## config.mk

```make
export PLATFORM = asap7
export DESIGN_NAME = stack_irq_ctrl
export DESIGN_NICKNAME = d
export VERILOG_FILES = /design/src/rtl/stack_irq_ctrl.sv
export SDC_FILE = /design/constraint.sdc
export NUM_CORES = 1
export LEC_CHECK = 0
export CAP_MARGIN = 20
export CELL_PAD_IN_SITES_DETAIL_PLACEMENT = 0
export CELL_PAD_IN_SITES_GLOBAL_PLACEMENT = 1
export CORE_ASPECT_RATIO = 1.1
export CORE_MARGIN = 1
export CORE_UTILIZATION = 47
export CORNER = BC
export CTS_BUF_LIST = BUFx4_ASAP7_75t_R BUFx8_ASAP7_75t_R
export DETAILED_ROUTE_END_ITERATION = 10
export DONT_BUFFER_PORTS = 1
export PLACE_DENSITY = 0.92
export SETUP_SLACK_MARGIN = 30.0
export SYNTH_ARGS = -nofsm -noshare
export SYNTH_HDL_FRONTEND = slang
export SYNTH_SLANG_ARGS = --single-unit
```

## constraint.sdc

```tcl
# times in ps, capacitances in fF
create_clock -name clk -period 337 [get_ports clk]
set_input_delay 67.4 -clock clk [delete_from_list [all_inputs] [get_ports clk]]
set_output_delay 67.4 -clock clk [all_outputs]
set_load 10 [all_outputs]
```

## src/rtl/stack_irq_ctrl.sv

```systemverilog
// rtl/stack_irq_ctrl.sv - return-address stack sequencer with prioritised interrupt entry/exit
module stack_irq_ctrl #(
    parameter int                N_IRQ    = 4,
    parameter int                ADDR_W   = 10,
    parameter int                DEPTH    = 15,
    parameter logic [ADDR_W-1:0] VEC_BASE = 10'h3F0,
    localparam int               DEPTH_W  = $clog2(DEPTH + 1),
    localparam int               ID_W     = (N_IRQ > 1) ? $clog2(N_IRQ) : 1
) (
    input  logic               clk,
    input  logic               reset,
    input  logic [N_IRQ-1:0]   irq,
    input  logic [N_IRQ-1:0]   irq_en,
    input  logic [ADDR_W-1:0]  pc,
    input  logic               cpu_call,
    input  logic               cpu_ret,
    input  logic               reti_flag,
    input  logic               err_clr,
    input  logic [ADDR_W-1:0]  stk_dout,
    output logic               stk_push,
    output logic               stk_pop,
    output logic               stk_intr,
    output logic [ADDR_W-1:0]  stk_din,
    output logic               pc_load,
    output logic [ADDR_W-1:0]  pc_target,
    output logic               stall,
    output logic [N_IRQ-1:0]   irq_ack,
    output logic [N_IRQ-1:0]   in_service,
    output logic [DEPTH_W-1:0] depth,
    output logic               err_ovf,
    output logic               err_unf
);

    typedef enum logic [1:0] {
        IDLE     = 2'd0,
        INT_PUSH = 2'd1,
        INT_VEC  = 2'd2
    } state_t;

    state_t            state;
    logic [ID_W-1:0]   id;

    logic [N_IRQ-1:0]  pend;
    logic [ID_W-1:0]   pend_idx;
    logic [ID_W-1:0]   svc_idx;
    logic              irq_elig;
    logic              full;
    logic              empty;
    logic              take_irq;
    logic              do_ret;
    logic              do_call;
    logic              ovf_evt;
    logic              unf_evt;

    // Pending/eligibility decode: lowest index wins, nesting only above the best in-service line
    always_comb begin
        pend     = irq & irq_en & ~in_service;
        pend_idx = '0;
        svc_idx  = '0;
        for (int i = N_IRQ - 1; i >= 0; i--) begin
            if (pend[i]) begin
                pend_idx = ID_W'(i);
            end
            if (in_service[i]) begin
                svc_idx = ID_W'(i);
            end
        end
        irq_elig = (|pend) && ((in_service == '0) || (pend_idx < svc_idx));
        full     = (depth == DEPTH_W'(DEPTH));
        empty    = (depth == '0);
        take_irq = (state == IDLE) && irq_elig && !full;
        do_ret   = (state == IDLE) && !take_irq && cpu_ret && !empty;
        do_call  = (state == IDLE) && !take_irq && !cpu_ret && cpu_call && !full;
        ovf_evt  = (state == IDLE) && full && (irq_elig || (cpu_call && !cpu_ret));
        unf_evt  = (state == IDLE) && !take_irq && cpu_ret && empty;
    end

    // Strobes and PC load decoded from state; ret/call respond in the same cycle they are seen
    always_comb begin
        stk_push  = 1'b0;
        stk_pop   = 1'b0;
        stk_intr  = 1'b0;
        stk_din   = '0;
        pc_load   = 1'b0;
        pc_target = '0;
        stall     = 1'b0;
        irq_ack   = '0;
        if (!reset) begin
            stk_din = pc;
            case (state)
                IDLE: begin
                    if (take_irq) begin
                        stall = 1'b1;
                    end else if (do_ret) begin
                        pc_load   = 1'b1;
                        pc_target = stk_dout;
                        stk_pop   = 1'b1;
                        stk_intr  = reti_flag;
                    end else if (do_call) begin
                        stk_push = 1'b1;
                    end
                end
                INT_PUSH: begin
                    stk_push = 1'b1;
                    stall    = 1'b1;
                end
                INT_VEC: begin
                    pc_load   = 1'b1;
                    pc_target = VEC_BASE + ADDR_W'(id);
                    irq_ack   = N_IRQ'(1) << id;
                    stall     = 1'b1;
                end
                default: begin
                    stall = 1'b0;
                end
            endcase
        end
    end

    // Sequencer state, stack depth, in-service set and sticky error flags
    always_ff @(posedge clk or posedge reset) begin
        if (reset) begin
            state      <= IDLE;
            id         <= '0;
            depth      <= '0;
            in_service <= '0;
            err_ovf    <= 1'b0;
            err_unf    <= 1'b0;
        end else begin
            err_ovf <= ovf_evt | (err_ovf & ~err_clr);
            err_unf <= unf_evt | (err_unf & ~err_clr);
            case (state)
                IDLE: begin
                    if (take_irq) begin
                        id    <= pend_idx;
                        state <= INT_PUSH;
                    end else if (do_ret) begin
                        depth <= depth - DEPTH_W'(1);
                        if (reti_flag) begin
                            in_service <= in_service & (in_service - N_IRQ'(1));
                        end
                    end else if (do_call) begin
                        depth <= depth + DEPTH_W'(1);
                    end
                end
                INT_PUSH: begin
                    depth <= depth + DEPTH_W'(1);
                    state <= INT_VEC;
                end
                INT_VEC: begin
                    in_service[id] <= 1'b1;
                    state          <= IDLE;
                end
                default: begin
                    state <= IDLE;
                end
            endcase
        end
    end

endmodule
```

==> impl_results.md, run 1 <==
* Core area at 35.9 um^2
* Hold Path End: err_unf
* 1st-pass router iterations at 3
* Number of max-cap violations at 0
* GR Util All Layers at 0.0799
* Setup TNS at 0 ps
* I/O pin count at 73
* Crit-path cells: OR3x1, OA211x2, NAND2x1, OA31x2, AND3x4, AO21x2
* RSZ-0062 raised after global routing: yes
* Area growth syn-to-layout at 24.4%
* Placer Congestion at 0.557
* Clock group share of total power at 0.062
* CP max-delay cell: DFFASRHQNx1
* Final setup viols at 0
* Initial Util at 0.492
* Cell count after synthesis at 145
* Largest net degree at the start of global routing at 30
* CP Launch Type: register
* CTS H-Tree Depth at 1
* CP max FO at 6
* Sequential cell area at 5.31 um^2
* Worst slew pin tran at 87.7 ps
* Commonest non-fill, non-tap cell in the layout: BUFx3
* Post-DR vias/cell at 6.57
* Chip height at 8.43 um
* Final period util at 0.907
* Fillers at 203
* Share of power burned in combinational logic at 0.760
* CP Data Required Time at 270 ps
* Fmax at 3270 MHz
* Reg2reg end: depth[1]
* Clock sink count at 14
* Footprint of the multi-input gates at 11.6 um^2
* Switching Share at 0.534
* Average wire per standard cell at 1.89 um
* Average cell area after synthesis at 0.122 um^2
* Most frequent cells in the layout: 21 x BUFx3, 19 x INVx1, 17 x AND2x2
* Cell row count at 23
* # diodes at 0
* Peak supply drop at 0.0142 V
* Outcome: complete, no violations
* Pwr Density at 30000 nW/um^2
* Drt total wl at 423 um
* Layout Skew at 2.11 ps
* Post-Syn Area at 17.7 um^2
* Hold Path Depth at 1
* Drt initial violations at 27
* Flops & latches, synth at 14
* Hold/Removal Path Class: input port to register
* Final number of hold-violating endpoints at 0
* Seq/Total Area, Yosys at 0.300
* Layout cell share with drive strength beyond 1 at 0.444
* Worst-Skew Late Latency at 37 ps
* Crit path time final at 306 ps
* Vias in the first global route at 1417
* Reg clk slew, reported paths at 12 ps
* Psw at 353 uW
* Die Area at 66.1 um^2
* Final hold slack at 22.9 ps
* Max-slew headroom at 0.726
* CTS Buffer Depth at 2
* Total CTS buffers at 3
* Detail Placement HPWL at 337 um
* First-pass GRT wire length at 654 um
* Reg2reg setup slack at 97 ps
* Buffers on Ports at 0
* CP endpoint kind: output port
* Nets at 214
* R2R cell count at 8
* Internal at 307 uW
* Register share of total power at 0.178
* DRC viols at 0
* Synth warnings at 1
* Leak at 12.6 nW
* CTS tree: done
* DR vias at 1472
* Max-slew violations at 0
* Hold Path Origin: err_clr
* WS Path Type: register to output port
* CP peak stage delay at 43 ps
* Post-route ant nets at 0
* Root Driver: BUFx4
* Overflow after GRT at 0
* Post-synth cell types at 31
* Reg2reg start: in_service[0]
* Die X at 7.85 um
* Critical Path AT at 238 ps
-- power groups by stage --
stage          clock [mW]  sequential, mW  combinational [mW]
6_report           0.0408           0.117               0.502
5_1_grt            0.0433           0.119               0.516
4_1_cts            0.0415           0.117               0.484
3_5_place_dp            0           0.126               0.447
3_3_place_gp            0           0.126               0.444
2_1_floorplan           0           0.129               0.406
-- what timing repair did --
action	CTS	global route
cloned	0	1
setup buffers	7	5
setup endpoints to repair	14	13
gates resized for setup	7	1
hold buffers	0	0
hold endpoints to repair	0	0
pin swaps	5	9
-- metrics by stage --
stage                util  instances  area [um^2]  total power [mW]  worst slack, ps
finish              0.613        224         22.0             0.660             31.3
global placement    0.561        208         20.1             0.569             29.5
CTS                 0.595        218         21.3             0.643             27.4
floorplan               -        158         18.5             0.535             30.2
global route        0.613        224         22.0             0.679             26.6
detailed placement  0.561        208         20.1             0.574             28.8
-- worst max path at each step --
| stage | startpoint | end |
|---|---|---|
| after floorplan | irq_en[0] | pc_target[2] |
| after global placement | irq_en[0] | pc_target[9] |
| after detailed placement | irq_en[0] | pc_target[9] |
| after CTS | in_service[2] | pc_target[7] |
| after global routing | depth[0] | pc_target[8] |
| final | depth[0] | pc_target[8] |
-- cell usage after synthesis (all sizes together) --
| cell | n | share of area |
|---|---|---|
| AO33 | 2 | 0.017 |
| AOI22 | 1 | 0.0083 |
| OR2 | 2 | 0.0099 |
| OA31 | 3 | 0.037 |
| OA211 | 3 | 0.020 |
| OAI22 | 2 | 0.017 |
| OR4 | 2 | 0.012 |
| TIEHI | 1 | 0.0025 |
| AND2 | 21 | 0.11 |
| OAI21 | 2 | 0.013 |
| BUF | 5 | 0.027 |
| DFFASRHQN | 14 | 0.30 |
| AO21 | 12 | 0.059 |
| INV | 22 | 0.055 |
| NAND2 | 6 | 0.030 |
| AND3 | 11 | 0.054 |
| OR3 | 5 | 0.025 |
| XNOR2 | 2 | 0.019 |
| AO32 | 2 | 0.013 |
| AND4 | 4 | 0.023 |
| AOI21 | 7 | 0.046 |
| AND5 | 1 | 0.017 |
| NAND3 | 1 | 0.0091 |
| OA21 | 8 | 0.046 |
| NOR2 | 6 | 0.033 |
-- flip-flops by register name (all words and copies together) (netlist names) --
| name | cells |
|---|---|
| depth | 4 |
| err_ovf | 1 |
| err_unf | 1 |
| id | 2 |
| in_service | 4 |
| state | 2 |
-- worst max-delay path, delay by kind of cell (launching register included) --
family / cells / cell delay, ps
AOI/OAI and AO/OA: 3 / 88
and+or+nand+nor: 3 / 68
DFF: 1 / 43
-- metal layers --
metal | track usage | routed length [um] | vias to the layer above
M3 | 0.150 | 182 | 132
M6 | 0 | 0 | 0
M7 | 0 | 0 | -
M1 | - | - | 552
M4 | 0.0537 | 77 | 22
M5 | 0.0379 | 22 | 0
M2 | 0.154 | 140 | 766
-- final cells by class --
class,count,area share
clock buffers,3,0.0139
inverters,22,0.0464
multi-input cells,104,0.526
flip-flops and latches,14,0.241
well taps,46,0.0610
tie cells,14,0.0279
repair buffers,21,0.0836
-- cells by family (layout without fill, tap and decap cells) --
logic type	count (synthesis)	in the layout	share of synthesized area
and+or+nand+nor	59	60	0.319
buffers and inverters	27	46	0.0825
other	1	14	0.00248
xor gates and xnor gates	2	2	0.0190
AOI/OAI and AO/OA	42	42	0.276
DFF	14	14	0.300
No activity file was read; power rests on OpenSTA's default activity.
==> inputs of run 2 (changes only) <==
--- a/config.mk
+++ b/config.mk
@@ -10,12 +10,12 @@
 export CELL_PAD_IN_SITES_GLOBAL_PLACEMENT = 1
 export CORE_ASPECT_RATIO = 1.1
 export CORE_MARGIN = 1
-export CORE_UTILIZATION = 47
+export CORE_UTILIZATION = 51
 export CORNER = BC
 export CTS_BUF_LIST = BUFx4_ASAP7_75t_R BUFx8_ASAP7_75t_R
 export DETAILED_ROUTE_END_ITERATION = 10
 export DONT_BUFFER_PORTS = 1
-export PLACE_DENSITY = 0.92
+export PLACE_DENSITY_LB_ADDON = 0.25
 export SETUP_SLACK_MARGIN = 30.0
 export SYNTH_ARGS = -nofsm -noshare
 export SYNTH_HDL_FRONTEND = slang
==> constraint.sdc (replaced) <==
# times in ps, capacitances in fF
create_clock -name clk -period 360 [get_ports clk]
set_input_delay 72 -clock clk [delete_from_list [all_inputs] [get_ports clk]]
set_output_delay 72 -clock clk [all_outputs]
set_load 10 [all_outputs]
==> run 2 against run 1 <==
  * Combinational power fell by 7.0%
  * Largest cell class unchanged
  * Core utilization rose by 5.8 points
  * Hold slack improved by 3.8 ps
  * Wire length did not move
  * Non-clock buffer count rose by 3
  * Critical path depth rose by 1
  * Clock power rose by 29%
  * Clock-buffer cell count rose by 1
  * Flip-flop and latch count did not move
  * Setup slack improved by 0.75 ps
  * Die area fell by 6.0%
==> impl_results.md, run 2 (synthesis gave the netlist of run 1 again) <==
* CTS H-Tree Depth at 1 (unchanged)
* CP Data Required Time at 288 ps (was 270 ps)
* RSZ-0062 raised after global routing: yes (unchanged)
* Reg2reg start: in_service[2] (was in_service[0])
* Final setup viols at 0 (unchanged)
* Worst slew pin tran at 88.0 ps (was 87.7 ps)
* Placement Cell Area at 20.8 um^2 (was 20.1 um^2)
* Die Area at 62.2 um^2 (was 66.1 um^2)
* Post-route ant nets at 0 (unchanged)
* CP max FO at 12 (was 6)
* Detail Placement HPWL at 344 um (was 337 um)
* Layout cell share with drive strength beyond 1 at 0.403 (was 0.444)
* Crit path time final at 328 ps
* Most frequent cells in the layout: 21 x INVx1, 20 x AND2x2, 17 x BUFx3 (was 21 x BUFx3, 19 x INVx1, 17 x AND2x2)
* Hold Path End: err_unf (unchanged)
* Vias in the first global route at 1500 (was 1417)
* # diodes at 0 (unchanged)
* 1st-pass router iterations at 2 (was 3)
* Placer Congestion at 0.530 (was 0.557)
* Hold/Removal Path Class: input port to register (unchanged)
* Initial Util at 0.535 (was 0.492)
* Area growth syn-to-layout at 25.4% (was 24.4%)
* DR vias at 1531 (was 1472)
* Leak at 12.8 nW (was 12.6 nW)
* Leading registers by flop count: depth (4), in_service (4) (unchanged)
* Layout Skew at 1.41 ps (was 2.11 ps)
* Cell row count at 22 (was 23)
* Drt initial violations at 23 (was 27)
* Hold Path Origin: err_clr (unchanged)
* Final period util at 0.911
* Hold Path Depth at 1 (unchanged)
* Reg2reg end: depth[1] (unchanged)
* Total CTS buffers at 3 (unchanged)
* Number of max-cap violations at 0 (unchanged)
* Total Power at 635 uW (was 660 uW)
* Final number of hold-violating endpoints at 0 (unchanged)
* R2R cell count at 8 (unchanged)
* Core area at 33.0 um^2 (was 35.9 um^2)
* Chip height at 8.17 um (was 8.43 um)
* CTS Buffer Depth at 2 (unchanged)
* Critical Path AT at 256 ps (was 238 ps)
* Drt total wl at 423 um (unchanged)
* GR Util All Layers at 0.0804 (was 0.0799)
* I/O pin count at 73 (unchanged)
* Largest net degree at the start of global routing at 23 (was 30)
* Outcome: complete, no violations (unchanged)
* Average wire per standard cell at 1.88 um (was 1.89 um)
* Overflow after GRT at 0 (unchanged)
* Post-DR vias/cell at 6.80 (was 6.57)
* DRC viols at 0 (unchanged)
* Worst-Skew Late Latency at 37 ps (about the same)
* Setup TNS at 0 ps (unchanged)
* WS Path Type: register to output port (unchanged)
* Buffers on Ports at 0 (unchanged)
* Die X at 7.61 um (was 7.85 um)
* First-pass GRT wire length at 649 um (was 654 um)
* Reg2reg setup slack at 111 ps (was 97 ps)
* CP endpoint kind: output port (unchanged)
* Max-slew headroom at 0.725 (was 0.726)
* Root Driver: BUFx4 (unchanged)
* CP Launch Type: register (unchanged)
* Reg clk slew, reported paths at 14 ps (was 12 ps)
* Peak supply drop at 0.0144 V (was 0.0142 V)
* Max-slew violations at 0 (unchanged)
* Finished Layout Cells at 225 (was 224)
* Clock sink count at 14 (unchanged)
* Nets at 216 (was 214)
* CTS tree: done (unchanged)
* Commonest non-fill, non-tap cell in the layout: INVx1 (was BUFx3)
* Fmax at 3050 MHz
* Final instance area at 22.2 um^2 (was 22.0 um^2)
* Placed insts at 213 (was 208)
* Pwr Density at 28700 nW/um^2 (was 30000 nW/um^2)
run 2: changes by cell type in the layout (fill, tap and decap cells not counted), moves of 2 or more:
cell    previous run  this run
AO21x2             7         0
AND2x2            17        20
BUFx3             21        17
INVx1             19        21
BUFx6f             0         7
AND2x4             4         1
AO21x1             5        12
run 2: where the power goes:
part / internal, mW / total [mW] / switching (mW) / leakage, nW
Sequential: 0.0893 / 0.115 / 0.0258 / 1.56
Combinational: 0.181 / 0.467 / 0.286 / 10.9
Clock: 0.0323 / 0.0527 / 0.0203 / 0.381
run 2: worst max path at each step:
stage	from	end	slack (ps)	cells after the start
after floorplan	irq_en[0]	pc_target[1]	27	7
after global placement	irq_en[0]	pc_target[5]	32	7
after detailed placement	irq_en[0]	pc_target[5]	28	7
after CTS	in_service[2]	pc_target[5]	35	7
after global routing	in_service[2]	pc_target[6]	29	7
final	in_service[2]	pc_target[5]	32	7
run 2: area by class of cell:
cell class / count / area (um^2)
fill: 199 / 10.9
tie: 14 / 0.612
sequential: 14 / 5.31
clock buffer: 4 / 0.481
tap: 44 / 1.28
inverter: 22 / 0.977
timing repair buffer: 24 / 2.51
multi-input combinational: 103 / 11.0
run 2: repair_timing:
action | 4_1_cts | 5_1_grt
pin swaps | 0 | 1
hold buffers | 0 | 0
setup buffers | 7 | 1
gates resized for setup | 2 | 1
setup endpoints to repair | 13 | 8
run 2: worst max-delay path, cell delays in order, from the launching register on:
cell and delay (ps):
DFFASRHQNx1 56, AO33x2 36, OR2x2 21, NAND2x1 12, OA31x2 25, AND3x4 28
AO21x1 19, BUFx6f 17
run 2: metrics by stage:
step	setup WS (ps)	utilization	hold slack, ps
after floorplan	27.4	-	36.9
after global placement	31.6	0.631	37.9
after detailed placement	28.1	0.631	38.2
after CTS	35.2	0.668	26.5
after global routing	28.6	0.671	25.3
final	32.1	0.671	26.7
run 2: per-layer routing:
metal,share of wire,wire length [um],GRT usage,vias to the layer above
M2,0.28,118,0.138,789
M7,0,0,0,-
M6,0,0,0,0
M4,0.11,45,0.0364,54
M1,-,-,-,555
M5,0.11,46,0.0500,0
M3,0.50,213,0.170,133
